## src/rtl/osd_perm_sequencer_if.sv

```systemverilog
// Handshake and data bundle between the reliability sorter, the OSD permutation
// sequencer and the systematic-form eliminator.
interface osd_perm_if #(
    parameter int N     = 8,
    parameter int K     = 4,
    parameter int IDX_W = $clog2(N)
);
    logic                 in_valid;
    logic                 in_ready;
    logic [K*N-1:0]       gp_flat;
    logic [N*IDX_W-1:0]   lambda1_flat;
    logic                 out_valid;
    logic                 out_ready;
    logic [K*N-1:0]       gpp_flat;
    logic [N*IDX_W-1:0]   lambda_flat;
    logic [N*IDX_W-1:0]   lambda2_flat;
    logic                 rank_err;
    logic                 busy;

    modport master (
        output in_valid, gp_flat, lambda1_flat, out_ready,
        input  in_ready, out_valid, gpp_flat, lambda_flat, lambda2_flat, rank_err, busy
    );

    modport slave (
        input  in_valid, gp_flat, lambda1_flat, out_ready,
        output in_ready, out_valid, gpp_flat, lambda_flat, lambda2_flat, rank_err, busy
    );
endinterface

```

## src/rtl/osd_perm_sequencer.sv

```systemverilog
// OSD reprocessing frame sequencer: holds G' for a settle window around a combinational
// column-pivot generator, captures G''/lambda2 and serially composes lambda1[lambda2[i]].

// Greedy GF(2) pivot search over the columns of G'. Independent columns fill the first K
// slots in column order, the rest follow in order. A missing pivot leaves index 0 in its
// slot, so a rank-deficient G' always yields a repeated index.
module lambda2_generator #(
    parameter int N     = 8,
    parameter int K     = 4,
    parameter int IDX_W = $clog2(N)
) (
    input  logic [K*N-1:0]     gp_flat,
    output logic [K*N-1:0]     gpp_flat,
    output logic [N*IDX_W-1:0] lambda2_flat
);
    localparam int CNT_W = IDX_W + 1;

    logic [K-1:0]     col   [N];
    logic [K-1:0]     basis [K];
    logic [K-1:0]     basis_ok;
    logic [K-1:0]     v;
    logic             placed;
    logic [N-1:0]     pivot;
    logic [IDX_W-1:0] slot  [N];
    logic [CNT_W-1:0] p_cnt;
    logic [CNT_W-1:0] q_cnt;

    always_comb begin
        basis_ok = '0;
        pivot    = '0;
        v        = '0;
        placed   = 1'b0;
        p_cnt    = '0;
        q_cnt    = '0;
        gpp_flat = '0;
        for (int b = 0; b < K; b++) basis[b] = '0;
        for (int c = 0; c < N; c++) begin
            slot[c] = '0;
            for (int r = 0; r < K; r++) col[c][r] = gp_flat[r*N + c];
        end
        // XOR basis keyed by leading bit: a column is a pivot if it does not reduce to zero
        for (int c = 0; c < N; c++) begin
            v      = col[c];
            placed = 1'b0;
            for (int b = K - 1; b >= 0; b--) begin
                if (!placed && v[b]) begin
                    if (basis_ok[b]) begin
                        v = v ^ basis[b];
                    end else begin
                        basis[b]    = v;
                        basis_ok[b] = 1'b1;
                        pivot[c]    = 1'b1;
                        placed      = 1'b1;
                    end
                end
            end
        end
        for (int c = 0; c < N; c++) begin
            if (pivot[c]) begin
                if (p_cnt < CNT_W'(K)) slot[p_cnt[IDX_W-1:0]] = IDX_W'(c);
                p_cnt = p_cnt + CNT_W'(1);
            end else begin
                if (q_cnt < CNT_W'(N - K)) slot[IDX_W'(K) + q_cnt[IDX_W-1:0]] = IDX_W'(c);
                q_cnt = q_cnt + CNT_W'(1);
            end
        end
        for (int c = 0; c < N; c++) begin
            for (int r = 0; r < K; r++) gpp_flat[r*N + c] = col[slot[c]][r];
        end
    end

    for (genvar gi = 0; gi < N; gi++) begin : g_l2_pack
        assign lambda2_flat[gi*IDX_W +: IDX_W] = slot[gi];
    end
endmodule

module osd_perm_sequencer #(
    parameter int N          = 8,
    parameter int K          = 4,
    parameter int IDX_W      = $clog2(N),
    parameter int SETTLE_CYC = 2
) (
    input logic       clk,
    input logic       rst_n,
    osd_perm_if.slave bus
);
    localparam int CNT_W = IDX_W + 1;
    localparam int SET_W = (SETTLE_CYC > 1) ? $clog2(SETTLE_CYC) : 1;

    typedef enum logic [2:0] {IDLE, SETTLE, CAPTURE, COMPOSE, DONE} state_t;

    state_t           state_reg;
    logic [K*N-1:0]   gp_reg;
    logic [K*N-1:0]   gpp_reg;
    logic [IDX_W-1:0] lambda1_reg [N];
    logic [IDX_W-1:0] lambda2_reg [N];
    logic [IDX_W-1:0] lambda_reg  [N];
    logic [N-1:0]     seen_reg;
    logic             err_reg;
    logic [CNT_W-1:0] cnt_reg;
    logic [SET_W-1:0] settle_reg;
    logic             in_ready_reg;
    logic             out_valid_reg;
    logic             rank_err_reg;
    logic             busy_reg;

    logic [K*N-1:0]     gen_gpp;
    logic [N*IDX_W-1:0] gen_l2_flat;
    logic [IDX_W-1:0]   gen_l2     [N];
    logic [IDX_W-1:0]   lambda1_in [N];
    logic [IDX_W-1:0]   cur_idx;
    logic               cur_oob;

    // Fed only from the captured copy, so bus changes mid-frame never reach the generator
    lambda2_generator #(.N(N), .K(K), .IDX_W(IDX_W)) u_gen (
        .gp_flat      (gp_reg),
        .gpp_flat     (gen_gpp),
        .lambda2_flat (gen_l2_flat)
    );

    for (genvar gi = 0; gi < N; gi++) begin : g_unpack
        assign gen_l2[gi]     = gen_l2_flat[gi*IDX_W +: IDX_W];
        assign lambda1_in[gi] = bus.lambda1_flat[gi*IDX_W +: IDX_W];
        assign bus.lambda_flat[gi*IDX_W +: IDX_W]  = lambda_reg[gi];
        assign bus.lambda2_flat[gi*IDX_W +: IDX_W] = lambda2_reg[gi];
    end

    assign cur_idx = lambda2_reg[cnt_reg[IDX_W-1:0]];
    assign cur_oob = {1'b0, cur_idx} >= CNT_W'(N);

    always_ff @(posedge clk or negedge rst_n) begin
        if (!rst_n) begin
            state_reg     <= IDLE;
            gp_reg        <= '0;
            gpp_reg       <= '0;
            seen_reg      <= '0;
            err_reg       <= 1'b0;
            cnt_reg       <= '0;
            settle_reg    <= '0;
            in_ready_reg  <= 1'b1;
            out_valid_reg <= 1'b0;
            rank_err_reg  <= 1'b0;
            busy_reg      <= 1'b0;
            for (int i = 0; i < N; i++) begin
                lambda1_reg[i] <= '0;
                lambda2_reg[i] <= '0;
                lambda_reg[i]  <= '0;
            end
        end else begin
            case (state_reg)
                IDLE: begin
                    if (bus.in_valid && in_ready_reg) begin
                        gp_reg       <= bus.gp_flat;
                        for (int i = 0; i < N; i++) lambda1_reg[i] <= lambda1_in[i];
                        seen_reg     <= '0;
                        err_reg      <= 1'b0;
                        cnt_reg      <= '0;
                        settle_reg   <= '0;
                        in_ready_reg <= 1'b0;
                        busy_reg     <= 1'b1;
                        state_reg    <= SETTLE;
                    end
                end
                SETTLE: begin
                    if (settle_reg == SET_W'(SETTLE_CYC - 1)) begin
                        state_reg <= CAPTURE;
                    end else begin
                        settle_reg <= settle_reg + SET_W'(1);
                    end
                end
                CAPTURE: begin
                    gpp_reg <= gen_gpp;
                    for (int i = 0; i < N; i++) lambda2_reg[i] <= gen_l2[i];
                    cnt_reg   <= '0;
                    state_reg <= COMPOSE;
                end
                COMPOSE: begin
                    // cnt reaches N before leaving, hence the extra counter bit
                    if (cnt_reg == CNT_W'(N)) begin
                        out_valid_reg <= 1'b1;
                        rank_err_reg  <= err_reg;
                        state_reg     <= DONE;
                    end else begin
                        if (cur_oob) begin
                            lambda_reg[cnt_reg[IDX_W-1:0]] <= '0;
                            err_reg <= 1'b1;
                        end else begin
                            lambda_reg[cnt_reg[IDX_W-1:0]] <= lambda1_reg[cur_idx];
                            err_reg           <= err_reg | seen_reg[cur_idx];
                            seen_reg[cur_idx] <= 1'b1;
                        end
                        cnt_reg <= cnt_reg + CNT_W'(1);
                    end
                end
                DONE: begin
                    if (bus.out_ready) begin
                        out_valid_reg <= 1'b0;
                        rank_err_reg  <= 1'b0;
                        busy_reg      <= 1'b0;
                        in_ready_reg  <= 1'b1;
                        state_reg     <= IDLE;
                    end
                end
                default: state_reg <= IDLE;
            endcase
        end
    end

    assign bus.in_ready  = in_ready_reg;
    assign bus.out_valid = out_valid_reg;
    assign bus.rank_err  = rank_err_reg;
    assign bus.busy      = busy_reg;
    assign bus.gpp_flat  = gpp_reg;
endmodule

```

## src/flat_wrapper.sv

```systemverilog
// flat-port wrapper written by rule: the top's interface ports become plain ports
module osd_perm_sequencer_flat 
#(
    parameter int N          = 8,
    parameter int K          = 4,
    parameter int IDX_W      = $clog2(N),
    parameter int SETTLE_CYC = 2
)
  (clk, rst_n, bus_in_valid, bus_gp_flat, bus_lambda1_flat, bus_out_ready, bus_in_ready, bus_out_valid, bus_gpp_flat, bus_lambda_flat, bus_lambda2_flat, bus_rank_err, bus_busy);
  osd_perm_if #(.N(N), .K(K), .IDX_W(IDX_W)) bus_i ();
  input logic clk;
  input logic rst_n;
  input wire logic [$bits(bus_i.in_valid)-1:0] bus_in_valid;
  input wire logic [$bits(bus_i.gp_flat)-1:0] bus_gp_flat;
  input wire logic [$bits(bus_i.lambda1_flat)-1:0] bus_lambda1_flat;
  input wire logic [$bits(bus_i.out_ready)-1:0] bus_out_ready;
  output wire logic [$bits(bus_i.in_ready)-1:0] bus_in_ready;
  output wire logic [$bits(bus_i.out_valid)-1:0] bus_out_valid;
  output wire logic [$bits(bus_i.gpp_flat)-1:0] bus_gpp_flat;
  output wire logic [$bits(bus_i.lambda_flat)-1:0] bus_lambda_flat;
  output wire logic [$bits(bus_i.lambda2_flat)-1:0] bus_lambda2_flat;
  output wire logic [$bits(bus_i.rank_err)-1:0] bus_rank_err;
  output wire logic [$bits(bus_i.busy)-1:0] bus_busy;
  assign bus_i.in_valid = bus_in_valid;
  assign bus_i.gp_flat = bus_gp_flat;
  assign bus_i.lambda1_flat = bus_lambda1_flat;
  assign bus_i.out_ready = bus_out_ready;
  assign bus_in_ready = bus_i.in_ready;
  assign bus_out_valid = bus_i.out_valid;
  assign bus_gpp_flat = bus_i.gpp_flat;
  assign bus_lambda_flat = bus_i.lambda_flat;
  assign bus_lambda2_flat = bus_i.lambda2_flat;
  assign bus_rank_err = bus_i.rank_err;
  assign bus_busy = bus_i.busy;
  osd_perm_sequencer #(.N(N), .K(K), .IDX_W(IDX_W), .SETTLE_CYC(SETTLE_CYC)) u_core (.clk(clk), .rst_n(rst_n), .bus(bus_i));
endmodule
```

## config.mk

```make
export PLATFORM = ihp-sg13g2
export DESIGN_NAME = osd_perm_sequencer_flat
export DESIGN_NICKNAME = d
export VERILOG_FILES = /design/src/rtl/osd_perm_sequencer_if.sv /design/src/rtl/osd_perm_sequencer.sv /design/src/flat_wrapper.sv
export SDC_FILE = /design/constraint.sdc
export NUM_CORES = 1
export LEC_CHECK = 0
export BUFFER_PORTS_ARGS = -buffer_cell sg13g2_buf_2
export CORE_ASPECT_RATIO = 0.7
export CORE_MARGIN = 24
export CORE_UTILIZATION = 50
export CTS_BUF_LIST = sg13g2_buf_4
export DETAILED_ROUTE_END_ITERATION = 6
export GPL_TIMING_DRIVEN = 0
export PLACE_DENSITY_LB_ADDON = 0.08
export REMOVE_ABC_BUFFERS = 1
export SLEW_MARGIN = 5
export SYNTH_ARGS = -nofsm -noshare
export SYNTH_HDL_FRONTEND = slang
export SYNTH_SLANG_ARGS = --single-unit
```

## constraint.sdc

```tcl
create_clock -name clk -period 8 [get_ports clk]
set_clock_uncertainty 0.1 [all_clocks]
set_input_delay 0.4 -clock clk [delete_from_list [all_inputs] [get_ports clk]]
set_output_delay 0.4 -clock clk [all_outputs]
set_load 0.02 [all_outputs]
```

* Word level (Yosys, flattened, before mapping) *
Index checks and enable logic that the tools add are counted.

word-level totals
  logic and storage cells = 573
  register bits after elaboration = 157
  output and inout bits = 84

operators by class
  add/sub/neg operators = 21
  eq/ne operators = 10
  muxes and demuxes = 293
  magnitude comparators = 55
  reductions and logical operators = 79
  bitwise gates (word level) = 80

operators by type and width
  operator                                                     number
  two-way mux 24 bit                                           19
  two-way mux 3 bit                                            50
  demux 3 bit (select 3 bit)                                   15
  two-way mux 1 bit                                            126
  two-way mux 4 bit                                            30
  binary-select mux 4 bit (select 3 bit)                       8
  greater-or-equal comparator 4 bit (second input constant)    24
  inverter 3 -> 4 bit                                          24
  OR 16 bit                                                    6
  AND 16 bit                                                   4
  inverter 16 bit                                              4
  less-than comparator 4 x 1 -> 1 bit (second input constant)  15
  less-than comparator 4 x 3 -> 1 bit (second input constant)  14
  two-way mux 2 bit                                            27
  adder 4 x 1 -> 4 bit (second input constant)                 13
  AND 8 bit                                                    6
  inverter 8 bit                                               6
  OR 24 bit                                                    2
  two-way mux 22 bit                                           2
  logical AND 1 bit                                            41
  OR 8 bit                                                     5
  bitwise mux 24 bit                                           1
  logical NOT 1 bit                                            24
  adder 3 bit (first input constant)                           7
  other kinds (28)                                             65

* Longest topological paths before layout *
Gate-level depths: netlist of run 1.

  depth in word-level cells = 42
  gate-level depth with buffers = 27
  gate-level depth less buffers = 18

* Modules after synthesis *
A second synthesis of run 1 with hierarchy kept.

second synthesis, totals
  cells, all modules = 1477
  area, all modules = 22677.1 µm²

by module, submodules not included
  module              area an instance (µm²)  times used  cells each  sequential area each (µm²)
  osd_perm_sequencer  12734.9                 1           564         7691.2
  lambda2_generator   9942.1                  1           913         0.0

* Least setup slack after synthesis of run 1 *
No wires, ideal clock.

  path type = register to register
  from = register u_core.gp_reg[25]
  to = register u_core.gpp_reg[31] (netlist: u_core.bus.gpp_flat[31])
  slack = 4.774 ns
  stages on the path, launching flop included = 26
  setup time = 0.118 ns
  arrival time = 3.008 ns
  path buffers = 7
  data required time = 7.782 ns
  period minus slack after synthesis = 3.226 ns
  cell sequence = dfrbpq_1 > buf_8 > buf_8 > nand3b_1 > a221oi_1 > xnor2_1 > nand2b_1 > mux2_2 > and3_1 > buf_4 > nand3_1 > a21oi_2 > xor2_1 > a21o_2 > buf_8 > a221oi_1 > buf_2 > nand2_2 > buf_4 > nand3b_1 > nand2_2 > or4_1 > buf_4 > mux4_1 > a22oi_1 > inv_1

on the way
  cells in the longest elaborated chain, start to end = 40
  elaborated cells on any way between the ends = 384
  those cells by class = add/sub (16); order compare (36); mux (213); bitwise (65); reduce/logical (54)

ends and longest elaborated chain
  what                                                           RTL line                   RTL
  start, declared                                                osd_perm_sequencer.sv:93   logic [K*N-1:0] gp_reg;
  start signal, assigned                                         osd_perm_sequencer.sv:153  gp_reg <= bus.gp_flat;
  branches (longest 37 deep; another with adder 4 x 1 -> 4 bit)  n/a
  binary-select mux 4 bit (select 3 bit) *                       osd_perm_sequencer.sv:68   for (int r = 0; r < K; r++) gpp_flat[r*N + c] = col[slot[c]][r];
  two-way mux 4 bit (not written as such) * (2 in a row)         osd_perm_sequencer.sv:68
  end signal, assigned                                           osd_perm_sequencer.sv:172  gpp_reg <= gen_gpp;
  end, declared                                                  osd_perm_sequencer.sv:94   logic [K*N-1:0] gpp_reg;

Mark *: on every way between the ends. The select of a mux whose other input is x is not followed.
A chain may end at the register's enable or synchronous reset.

* Final worst setup path of run 1 *
  from = register u_core.gp_reg[25]
  to = register u_core.gpp_reg[8] (netlist: u_core.bus.gpp_flat[8])

on the way
  cells in the longest elaborated chain, start to end = 40
  elaborated cells on any way between the ends = 384
  those cells by class = add/sub (16); order compare (36); mux (213); bitwise (65); reduce/logical (54)

ends and longest elaborated chain
  what                                                           RTL line                  RTL
  branches (longest 35 deep; another with adder 4 x 1 -> 4 bit)  n/a
  two-way mux 24 bit *                                           osd_perm_sequencer.sv:59  if (pivot[c]) begin
  inverter 3 -> 4 bit (not written as such) *                    osd_perm_sequencer.sv:68
  binary-select mux 4 bit (select 3 bit) *                       osd_perm_sequencer.sv:68
  two-way mux 4 bit * (2 in a row)                               n/a

Marked as above.

==> results of run 1 <==
==> final cells by class <==
| cell class | count | area share [%] |
|---|---|---|
| Timing Repair Buffer | 319 | 11.0 |
| Multi-Input combinational cell | 1099 | 52.1 |
| Inverter | 55 | 1.29 |
| Sequential cell | 157 | 32.5 |
| Clock inverter | 3 | 0.0689 |
| Clock buffer | 49 | 3.00 |
==> worst paths after layout <==
check | start | end | slack [ns] | depth (start not counted)
worst max-delay path | u_core.gp_reg[25] | u_core.bus.gpp_flat[8] | 2.40 | 28
min in group asynchronous | rst_n | u_core.gp_reg[1] | 0.36 | 2
worst max register to register | u_core.gp_reg[25] | u_core.bus.gpp_flat[8] | 2.40 | 28
worst min register to register | u_core.seen_reg[1] | u_core.seen_reg[1] | 0.19 | 2
worst min-delay path | bus_gp_flat[25] | u_core.gp_reg[25] | 0.05 | 3
max in group asynchronous | rst_n | u_core.gp_reg[13] | 6.34 | 6
==> worst register-to-register path, delay by kind of cell, from the launching register on <==
family	cells	stage delay (ns)
compound gates	8	1.83
xor+xnor	1	0.19
buf+inv	10	1.84
flops	1	0.18
mux	2	0.43
simple gates	7	0.91
==> per-layer routing <==
metal   vias to the layer above  GRT usage (%)  wire length, um
Metal3                      430           24.0            33900
Metal1                     5759              -                -
Metal4                       23          0.317             2510
Metal2                     5598           24.2            25800
Metal5                        -         0.0874              300
==> cell usage after synthesis, types with 2 or more instances <==
cell and count:
sg13g2_dfrbpq_1 157, sg13g2_nor2_1 129, sg13g2_o21ai_1 125, sg13g2_mux2_1 122
sg13g2_a21oi_1 101, sg13g2_nand2_1 98, sg13g2_buf_1 91, sg13g2_nand3_1 53
sg13g2_a22oi_1 52, sg13g2_inv_1 52, sg13g2_and2_1 41, sg13g2_nor3_1 41
sg13g2_a21o_1 36, sg13g2_a221oi_1 35, sg13g2_buf_2 34, sg13g2_nor2b_1 34
sg13g2_nand2b_1 33, sg13g2_xnor2_1 30, sg13g2_mux4_1 22, sg13g2_nand4_1 22
sg13g2_buf_4 21, sg13g2_or2_1 21, sg13g2_nor4_1 17, sg13g2_nand3b_1 14
sg13g2_and3_1 11, sg13g2_or3_1 11, sg13g2_xor2_1 9, sg13g2_buf_8 7
sg13g2_nand2_2 7, sg13g2_or4_1 7, sg13g2_a21oi_2 6, sg13g2_and4_1 6
sg13g2_nor2_2 5, sg13g2_nor4_2 4, sg13g2_inv_2 3, sg13g2_buf_16 2
sg13g2_nor2b_2 2, sg13g2_nor3_2 2
==> logic make-up (layout without fill, tap and decap cells) <==
kind of cell    Yosys count  count (layout)  share of synthesized area (%)
mux                     145             145                           14.0
simple gates            559             559                           23.0
buf+inv                 210             426                           8.39
compound gates          356             356                           16.8
xor+xnor                 39              39                           2.59
flops                   157             157                           35.2
==> stage by stage <==
stage               instance area (um^2)  cells
floorplan                          20300   1311
global placement                   21600   1454
detailed placement                 22900   1626
CTS                                23600   1678
global route                       23700   1682
finish                             23700   1682
==> what timing repair did <==
action | CTS | global route
endpoints found under the hold margin | 0 | 4
setup buffers | 0 | 0
hold buffers | 0 | 4
==> power groups by stage <==
stage / clock (W) / combinational (W) / sequential [W]
finish: 0.000441 / 0.0000255 / 0.00103
global route: 0.000474 / 0.0000274 / 0.00103
CTS: 0.000440 / 0.0000245 / 0.00103
detailed placement: 0 / 0.0000244 / 0.00105
global placement: 0 / 0.0000200 / 0.00105
floorplan: 0 / 0.000000467 / 0.00105
==> out/summary.log, run 1 <==
INFO  cts            clock_tree_root_buffer_cell=sg13g2_buf_4
INFO  route          vias_per_cell=7.02
INFO  yosys          ys_dominant_reg_cell=sg13g2_dfrbpq_1
INFO  global_route   first_global_vias=11.9k
INFO  sta            max_clk_rate=179MHz
INFO  floorplanning  chipWidth=298um
INFO  setup_path     arrival=5.77ns
INFO  placement      pre_cts_ws=2.76ns
INFO  sta            period_minus_slack=5.60ns
INFO  route          dr.pass1.iters=5
INFO  global_route   globalRouteOverflowTotal=0
INFO  layout         final_common_cell=sg13g2_buf_1
INFO  setup_path     critPathCaptureType=flip-flop
INFO  yosys          synth.avg_cell_area=14.9um^2
INFO  route          drc=0
INFO  layout         post_route_cells_drive_above_1_share=13.3%
INFO  cts            worst_skew_pair.late_latency=0.42ns
INFO  route          detail_route.wirelength=62.5mm
INFO  layout         area_delta_synth_final=8.27%
INFO  sta            max_slew.worst_pin.slew=0.530ns
INFO  route          ant_nets=0
INFO  global_route   grt_first_pass_wirelength=91.2mm
INFO  sta            max_fanout_violation_count=1
INFO  layout         mostFrequentLayoutCells=172 x sg13g2_buf_1, 157 x sg13g2_dfrbpq_1, 143 x sg13g2_buf_2, 129 x sg13g2_nor2_1, 125 x sg13g2_o21ai_1
INFO  power_and_ir_drop power.total=0.00150W
INFO  layout         seq_area=7690um^2
INFO  setup_path     start_kind=flip-flop
INFO  route          route.detailed.wl_per_inst=37.2um
INFO  cts            path_clk_slew=0.05ns
INFO  power_and_ir_drop sequentialPowerShare=68.9%
INFO  cts            numClockSinks=157
INFO  sta            setup-violations-final=0
INFO  job            max_cap_viol_count=0
INFO  floorplanning  design.core.area=42,500um^2
INFO  global_route   grtUsageTotal=12.2%
INFO  setup_path     critPathMaxStageDelay=0.45ns
INFO  layout         antenna_cells_inserted=0
INFO  placement      half_perimeter_wire_length_after_placement=50.5mm
INFO  setup_path     cell_with_the_biggest_individual_delay_on_the_critical_path=sg13g2_a221oi_1
INFO  power_and_ir_drop power.share.clock=29.4%
INFO  cts            cts.repair.resized=0
INFO  setup_path     critical_path.most_common_cell=sg13g2_buf_1
INFO  route          num_vias=11.8k
INFO  yosys          netlist_top_cells_area=sg13g2_dfrbpq_1 35%, sg13g2_mux2_1 10%, sg13g2_o21ai_1 5.2%
INFO  power_and_ir_drop netSwitchingPower=0.000230W
INFO  yosys          ys_seq_elements=157
INFO  sta            finalHoldViolCount=0
INFO  setup_path     critPathBufInv=10
INFO  setup_path     path_max_fanout=8
INFO  power_and_ir_drop share_comb_of_total_power=1.7%
INFO  worst_hold_path hp-class=in2reg
INFO  sta            final.setup.worst_slack=2.40ns
INFO  floorplanning  nWellTaps=0
INFO  cts            h-tree-depth=5
INFO  power_and_ir_drop sw_frac_of_total=15.3%
INFO  global_route   largest_net_degree_at_the_start_of_global_routing=17
INFO  placement      gp_congestion=0.536
INFO  layout         final_util=55.8%
INFO  run_status     failed_checks=fanout limit
INFO  yosys          synthCells=1,466
INFO  cts            tritoncts=built
INFO  placement      port-buffer-count=143
INFO  setup_path     crit_path_leading_delay_family=buffers and inverters
INFO  cts            clock_buffer_count_from_cts=49
INFO  layout         final_nets=1,741
INFO  power_and_ir_drop ir_drop=0.00168V
INFO  yosys          syn-cell-area=21,900um^2
INFO  sta            post-route-period-util=70.0%
INFO  floorplanning  pin_count=144
INFO  sta            hold_slack=0.0549ns
INFO  setup_path     cp_data_required_time=8.17ns
INFO  floorplanning  initial_core_util=51.5%
INFO  sta            unrepaired_setup_endpoints_after_global_routing=false
INFO  run_status     status=finished with violations
INFO  setup_path     criticalPathCategory=reg2reg
INFO  yosys          synth_seq_area_share=35.2%
INFO  sta            tns=0ns
INFO  power_and_ir_drop p_int=0.00127W
INFO  floorplanning  die_y=223um
INFO  floorplanning  placement_rows=45
INFO  layout         footprint_of_the_multi_input_gates=12,400um^2
INFO  layout         filler_cell_count=2,415
INFO  power_and_ir_drop power_leakage=1290nW
INFO  yosys          synth_top_area_cell=sg13g2_dfrbpq_1
INFO  sta            slew_violations=0
INFO  global_route   initial_antenna_violation_count=0
INFO  cts            ctsLongestPathBuffers=3
INFO  sta            relSlewSlack=78.9%
INFO  yosys          synthDistinctLibCells=41
INFO  yosys          synth_top_cell_area_share=35.2%
INFO  route          drt_iter0_markers=851
INFO  power_and_ir_drop powerDensity=63.3nW/um^2
INFO  floorplanning  die_area=66,500um^2
INFO  yosys          synth_warnings=1
Power figures use the tool's default switching activity.
==> inputs of run 2 (changes only) <==
==> constraint.sdc (replaced) <==
create_clock -name clk -period 4.5 [get_ports clk]
set_clock_uncertainty 0.1 [all_clocks]
set_input_delay 0.225 -clock clk [delete_from_list [all_inputs] [get_ports clk]]
set_output_delay 0.225 -clock clk [all_outputs]
set_load 0.02 [all_outputs]
==> run 2 against run 1 <==
The run still ends with fanout limit unresolved. Fmax up 27%. Global-route usage up 0.23 points. First-iteration DRC count up 15%.
==> out/summary.log, run 2 (synthesized netlist as in run 1, its figures left out) <==
INFO  sta            hold_slack=0.177ns
INFO  setup_path     path_max_fanout=8
INFO  route          drt_iter0_markers=981
INFO  floorplanning  placement_rows=45
INFO  route          route.detailed.wl_per_inst=35.8um
INFO  layout         finalInstanceArea=25,200um^2
INFO  floorplanning  initial_core_util=51.5%
INFO  route          ant_nets=0
INFO  placement      placed_cell_areas=22,900um^2
INFO  power_and_ir_drop netSwitchingPower=0.000412W
INFO  setup_path     start_kind=flip-flop
INFO  layout         post_route_cells_drive_above_1_share=16.0%
INFO  cts            tritoncts=built
INFO  power_and_ir_drop power_leakage=1220nW
INFO  floorplanning  nWellTaps=0
INFO  layout         mostFrequentLayoutCells=182 x sg13g2_buf_2, 174 x sg13g2_buf_1, 156 x sg13g2_dfrbpq_1, 129 x sg13g2_nor2_1, 125 x sg13g2_o21ai_1
INFO  route          routed-wl-metal4=2.51mm
INFO  layout         final_util=59.3%
INFO  route          detail_route.wirelength=63.9mm
INFO  cts            path_clk_slew=0.05ns
INFO  layout         filler_cell_count=2,333
INFO  floorplanning  die_y=223um
INFO  setup_path     critPathMaxStageDelay=0.22ns
INFO  layout         area_delta_synth_final=15.0%
INFO  setup_path     critPathBufInv=12
INFO  setup_path     criticalPathCategory=reg2reg
INFO  run_status     failed_checks=fanout limit
INFO  sta            max_clk_rate=227MHz
INFO  sta            tns=0ns
INFO  power_and_ir_drop powerDensity=107nW/um^2
INFO  power_and_ir_drop sequentialPowerShare=68.2%
INFO  layout         antenna_cells_inserted=0
INFO  placement      half_perimeter_wire_length_after_placement=50.5mm
INFO  sta            setup-violations-final=0
INFO  route          vias_per_cell=6.81
INFO  power_and_ir_drop share_comb_of_total_power=2.8%
INFO  cts            clock_buffer_count_from_cts=49
INFO  power_and_ir_drop p_int=0.00228W
INFO  power_and_ir_drop ir_drop=0.00299V
INFO  power_and_ir_drop power.share.clock=29.1%
INFO  route          metal2_length=26.8mm
INFO  setup_path     cell_with_the_biggest_individual_delay_on_the_critical_path=sg13g2_mux2_1
INFO  floorplanning  die_area=66,500um^2
INFO  setup_path     cp_data_required_time=4.67ns
INFO  cts            h-tree-depth=5
INFO  route          dr.pass1.iters=5
INFO  setup_path     critPathCaptureType=flip-flop
INFO  global_route   globalRouteOverflowTotal=0
INFO  run_status     status=finished with violations
INFO  cts            ctsLongestPathBuffers=3
INFO  setup_path     arrival=4.56ns
INFO  global_route   largest_net_degree_at_the_start_of_global_routing=17
INFO  setup_path     reg2reg_from=u_core.gp_reg[25]
INFO  floorplanning  design.core.area=42,500um^2
INFO  sta            max_slew.worst_pin.slew=0.534ns
INFO  cts            clock_tree_root_buffer_cell=sg13g2_buf_4
INFO  global_route   initial_antenna_violation_count=0
INFO  layout         final_common_cell=sg13g2_buf_2
INFO  sta            period_minus_slack=4.40ns
INFO  floorplanning  chipWidth=298um
INFO  floorplanning  pin_count=144
INFO  route          drc=0
INFO  sta            post-route-period-util=97.7%
INFO  placement      port-buffer-count=143
INFO  layout         final_nets=1,846
INFO  job            max_cap_viol_count=0
INFO  global_route   grt_first_pass_wirelength=93.3mm
INFO  layout         seq_area=7690um^2
INFO  sta            relSlewSlack=78.7%
INFO  global_route   first_global_vias=12.3k
INFO  cts            numClockSinks=157
INFO  global_route   grtUsageTotal=12.4%
INFO  route          detailroute.wirelength.metal3=34.2mm
INFO  setup_path     crit_path_leading_delay_family=buffers and inverters
INFO  sta            max_fanout_violation_count=1
INFO  sta            slew_violations=0
INFO  cts            worst_skew_pair.late_latency=0.41ns
INFO  power_and_ir_drop sw_frac_of_total=15.3%
INFO  placement      gp_congestion=0.536
INFO  sta            finalHoldViolCount=0
INFO  route          num_vias=12.2k
INFO  setup_path     timing.critical_path.from=u_core.gp_reg[25]
INFO  layout         footprint_of_the_multi_input_gates=12,400um^2
INFO  worst_hold_path hp-class=in2async
==> run 2: changes by cell type in the layout (fill, tap and decap cells not counted), moves of 2 or more <==
cell,previous run,this run
sg13g2_buf_1,172,174
sg13g2_buf_2,143,182
sg13g2_nor4_2,4,7
sg13g2_nor4_1,17,14
sg13g2_buf_4,49,57
sg13g2_a21oi_2,6,8
sg13g2_a21oi_1,101,99
sg13g2_dlygate4sd3_1,4,59
==> run 2: stage by stage <==
step | cells | total power (W) | setup WS (ns)
after global routing | 1787 | 0.00276 | -0.0468
after detailed placement | 1626 | 0.00190 | -0.738
after floorplan | 1311 | 0.00186 | 0.522
final | 1787 | 0.00269 | 0.102
after global placement | 1454 | 0.00190 | -0.876
after CTS | 1757 | 0.00269 | 0.0000138
==> run 2: what timing repair did <==
action | in CTS | in global routing
setup endpoints to repair | 33 | 34
pin swaps | 14 | 25
hold endpoints to repair | 59 | 0
setup buffers | 20 | 32
hold buffers | 59 | 0
resized for setup | 14 | 39
==> run 2: final timing paths <==
path | end | slack (ns) | cells past startpoint
setup / recovery | u_core.bus.gpp_flat[8] | 0.10 | 30
hold / removal | u_core.gp_reg[1] | 0.18 | 2
min in group clk | u_core.seen_reg[1] | 0.19 | 2
setup reg to reg | u_core.bus.gpp_flat[8] | 0.10 | 30
max in group asynchronous | u_core.gp_reg[13] | 3.01 | 6
hold reg to reg | u_core.seen_reg[1] | 0.19 | 2
==> run 2: power groups by stage <==
| stage | registers (W) | logic, W | clock network [W] |
|---|---|---|---|
| floorplan | 0.00186 | 0.000000706 | 0 |
| global placement | 0.00187 | 0.0000355 | 0 |
| detailed placement | 0.00186 | 0.0000432 | 0 |
| CTS | 0.00184 | 0.0000740 | 0.000782 |
| global route | 0.00183 | 0.0000792 | 0.000843 |
| finish | 0.00184 | 0.0000744 | 0.000782 |
==> run 2: layout make-up <==
| type | instances | area share (%) |
|---|---|---|
| clock buffer | 49 | 2.83 |
| clock inverter | 3 | 0.0649 |
| inverter | 55 | 1.21 |
| multi-input combinational | 1099 | 49.4 |
| sequential | 157 | 30.6 |
| timing repair buffer | 424 | 16.0 |
==> run 2: worst register-to-register path: cells and delay by family, from the launching register on <==
family / cells / stage delay (ns)
buf+inv: 12 / 1.65
xor+xnor: 1 / 0.10
simple gates: 8 / 1.08
flops: 1 / 0.18
compound gates: 8 / 0.90
mux: 1 / 0.23
==> run 2: layer usage <==
| layer | part of all wire, % | up-vias | track usage (%) |
|---|---|---|---|
| Metal5 | 0.66 | - | 0.0874 |
| Metal1 | - | 5969 | - |
| Metal3 | 54 | 456 | 24.1 |
| Metal4 | 3.9 | 44 | 0.383 |
| Metal2 | 42 | 5693 | 25.0 |
==> inputs of run 3 (changes only) <==
--- a/config.mk
+++ b/config.mk
@@ -6,6 +6,8 @@
 export NUM_CORES = 1
 export LEC_CHECK = 0
 export BUFFER_PORTS_ARGS = -buffer_cell sg13g2_buf_2
+export CELL_PAD_IN_SITES_DETAIL_PLACEMENT = 1
+export CELL_PAD_IN_SITES_GLOBAL_PLACEMENT = 1
 export CORE_ASPECT_RATIO = 0.7
 export CORE_MARGIN = 24
 export CORE_UTILIZATION = 50
==> constraint.sdc (replaced) <==
create_clock -name clk -period 5.1 [get_ports clk]
set_clock_uncertainty 0.1 [all_clocks]
set_input_delay 0.255 -clock clk [delete_from_list [all_inputs] [get_ports clk]]
set_output_delay 0.255 -clock clk [all_outputs]
set_load 0.02 [all_outputs]
==> run 3 against run 2 <==
The flow still finishes with violations (fanout limit). Largest power group unchanged. Global-route usage up 1.6 points. Die area unchanged. Critical path type unchanged. Sequential share of layout area up 0.35 points.
==> out/summary.log, run 3 (synthesized netlist as in run 1, its figures left out) <==
INFO  placement      port-buffer-count=143
INFO  route          drc=0
INFO  power_and_ir_drop power_leakage=1060nW
INFO  placement      half_perimeter_wire_length_after_placement=54.6mm
INFO  route          dr.pass1.iters=5
INFO  setup_path     cp_data_required_time=5.26ns
INFO  setup_path     start_kind=flip-flop
INFO  global_route   first_global_vias=13.0k
INFO  global_route   initial_antenna_violation_count=0
INFO  placement      gp_congestion=0.522
INFO  power_and_ir_drop powerDensity=96.2nW/um^2
INFO  setup_path     criticalPathCategory=reg2reg
INFO  layout         final_nets=1,827
INFO  sta            max_slew.worst_pin.slew=0.525ns
INFO  cts            path_clk_slew=0.05ns
INFO  worst_hold_path count_of_cells_along_the_worst_hold_path=2
INFO  setup_path     arrival=5.03ns
INFO  setup_path     path_max_fanout=8
INFO  global_route   grt_first_pass_wirelength=105mm
INFO  floorplanning  pin_count=144
INFO  cts            clock_buffer_count_from_cts=49
INFO  run_status     status=finished with violations
INFO  placement      pre_cts_ws=-0.0426ns
INFO  sta            max_clk_rate=205MHz
INFO  setup_path     timing.critical_path.from=u_core.gp_reg[28]
INFO  layout         final_util=58.6%
INFO  power_and_ir_drop power.total=0.00239W
INFO  setup_path     crit_end=u_core.bus.gpp_flat[11]
INFO  layout         finalInstanceArea=24,900um^2
INFO  sta            final.setup.worst_slack=0.223ns
INFO  placement      placed_cells=1,629
INFO  layout         post_route_cells_drive_above_1_share=13.7%
INFO  setup_path     regToRegSetupSlack=0.22ns
INFO  placement      placed_cell_areas=22,900um^2
INFO  route          detail_route.wirelength=72.6mm
INFO  setup_path     reg2reg_from=u_core.gp_reg[28]
INFO  cts            h-tree-depth=5
INFO  global_route   globalRouteOverflowTotal=0
INFO  layout         area_delta_synth_final=13.7%
INFO  cts            tritoncts=built
INFO  sta            setup-violations-final=0
INFO  setup_path     rr_endpoint=u_core.bus.gpp_flat[11]
INFO  layout         final_instance_count_excl_fillers=1,768
INFO  cts            ctsLongestPathBuffers=3
INFO  route          route.detailed.wl_per_inst=41.0um
INFO  sta            period_minus_slack=4.88ns
INFO  route          drt_iter0_markers=940
INFO  floorplanning  nWellTaps=0
INFO  floorplanning  initial_core_util=51.5%
INFO  cts            numClockSinks=157
INFO  global_route   grtUsageTotal=14.0%
INFO  setup_path     critPathCaptureType=flip-flop
INFO  global_route   largest_net_degree_at_the_start_of_global_routing=17
INFO  route          vias_per_cell=7.24
INFO  job            max_cap_viol_count=0
INFO  floorplanning  die_y=223um
INFO  cts            clock_tree_root_buffer_cell=sg13g2_buf_4
INFO  sta            slew_violations=0
INFO  floorplanning  die_area=66,500um^2
INFO  layout         mostFrequentLayoutCells=190 x sg13g2_buf_1, 157 x sg13g2_dfrbpq_1, 155 x sg13g2_buf_2, 129 x sg13g2_nor2_1, 125 x sg13g2_o21ai_1
INFO  floorplanning  design.core.area=42,500um^2
INFO  layout         filler_cell_count=2,915
INFO  run_status     failed_checks=fanout limit
INFO  sta            post-route-period-util=95.6%
INFO  cts            worst_skew_pair.late_latency=0.43ns
INFO  layout         final_common_cell=sg13g2_buf_1
INFO  sta            relSlewSlack=79.1%
INFO  power_and_ir_drop ir_drop=0.00121V
INFO  sta            finalHoldViolCount=0
INFO  route          num_vias=12.8k
INFO  worst_hold_path hp-class=reg2reg
INFO  setup_path     r2r_cells=26
INFO  floorplanning  chipWidth=298um
INFO  layout         antenna_cells_inserted=0
INFO  floorplanning  placement_rows=45
INFO  sta            max_fanout_violation_count=1
INFO  route          ant_nets=0
-- run 3: changes by cell type in the layout (fill, tap and decap cells not counted), sizes merged --
cell  change
buf      -19
-- run 3: power by group --
part / total (W) / internal, W / switching [W]
Combinational: 0.0000686 / 0.0000385 / 0.0000298
Sequential: 0.00162 / 0.00162 / 0
Clock: 0.000704 / 0.000353 / 0.000350
Total: 0.00239 / 0.00201 / 0.000380
-- run 3: metal layers --
metal   routed length [um]  vias up  share of wire (%)  global-route usage, %
Metal5                 516        -               0.71                  0.211
Metal4                3370       33                4.6                  0.785
Metal3               35900      514                 50                   24.8
Metal2               32700     6325                 45                   31.0
Metal1                   -     5935                  -                      -
-- run 3: cell type report --
class | count | area, um^2 | share of cell area (%)
clock buffers | 49 | 711 | 2.86
flip-flops and latches | 157 | 7690 | 30.9
clock inverters | 3 | 16.3 | 0.0657
inverters | 55 | 305 | 1.23
multi-input cells | 1099 | 12400 | 49.8
repair buffers | 405 | 3760 | 15.1
-- run 3: timing repair --
action / 4_1_cts / 5_1_grt
gates resized for setup: 0 / 9
hold buffers: 59 / 0
setup endpoints to repair: 4 / 27
endpoints found under the hold margin: 58 / 0
pin swaps: 1 / 11
setup buffers: 1 / 27
-- run 3: how the worst min path moves through the flow --
stage,from,to,slack (ns)
after global placement,u_core.bus.gpp_flat[20],u_core.bus.gpp_flat[20],0.17
after global routing,u_core.seen_reg[5],u_core.seen_reg[5],0.20
final,u_core.seen_reg[5],u_core.seen_reg[5],0.19
after detailed placement,u_core.bus.gpp_flat[20],u_core.bus.gpp_flat[20],0.18
after floorplan,u_core.seen_reg[4],u_core.seen_reg[4],0.16
after CTS,u_core.seen_reg[5],u_core.seen_reg[5],0.19
-- run 3: critical path, cell delays in order, from the launching register on --
cell and delay (ns):
sg13g2_dfrbpq_1 0.19, sg13g2_buf_1 0.28, sg13g2_buf_1 0.26, sg13g2_inv_1 0.18
sg13g2_buf_1 0.22, sg13g2_nor4_1 0.31, sg13g2_o21ai_1 0.19, sg13g2_a221oi_1 0.19
sg13g2_buf_2 0.14, sg13g2_buf_2 0.11, sg13g2_buf_1 0.09, sg13g2_and2_1 0.10
sg13g2_o21ai_1 0.07, sg13g2_xnor2_1 0.17, sg13g2_a221oi_1 0.31, sg13g2_and3_1 0.19
sg13g2_o21ai_1 0.07, sg13g2_xnor2_1 0.08, sg13g2_nand4_1 0.30, sg13g2_nand2_2 0.19
sg13g2_nand4_1 0.17, sg13g2_nand4_1 0.10, sg13g2_buf_1 0.16, sg13g2_buf_1 0.23
sg13g2_mux2_1 0.16, sg13g2_nor2_1 0.04, sg13g2_nor4_1 0.15
-- run 3: through the flow --
step	setup TNS [ns]	hold slack [ns]
after floorplan	0	0.161
after global placement	-0.927	0.171
after detailed placement	-0.0982	0.176
after CTS	0	0.187
after global routing	-0.190	0.202
final	0	0.191
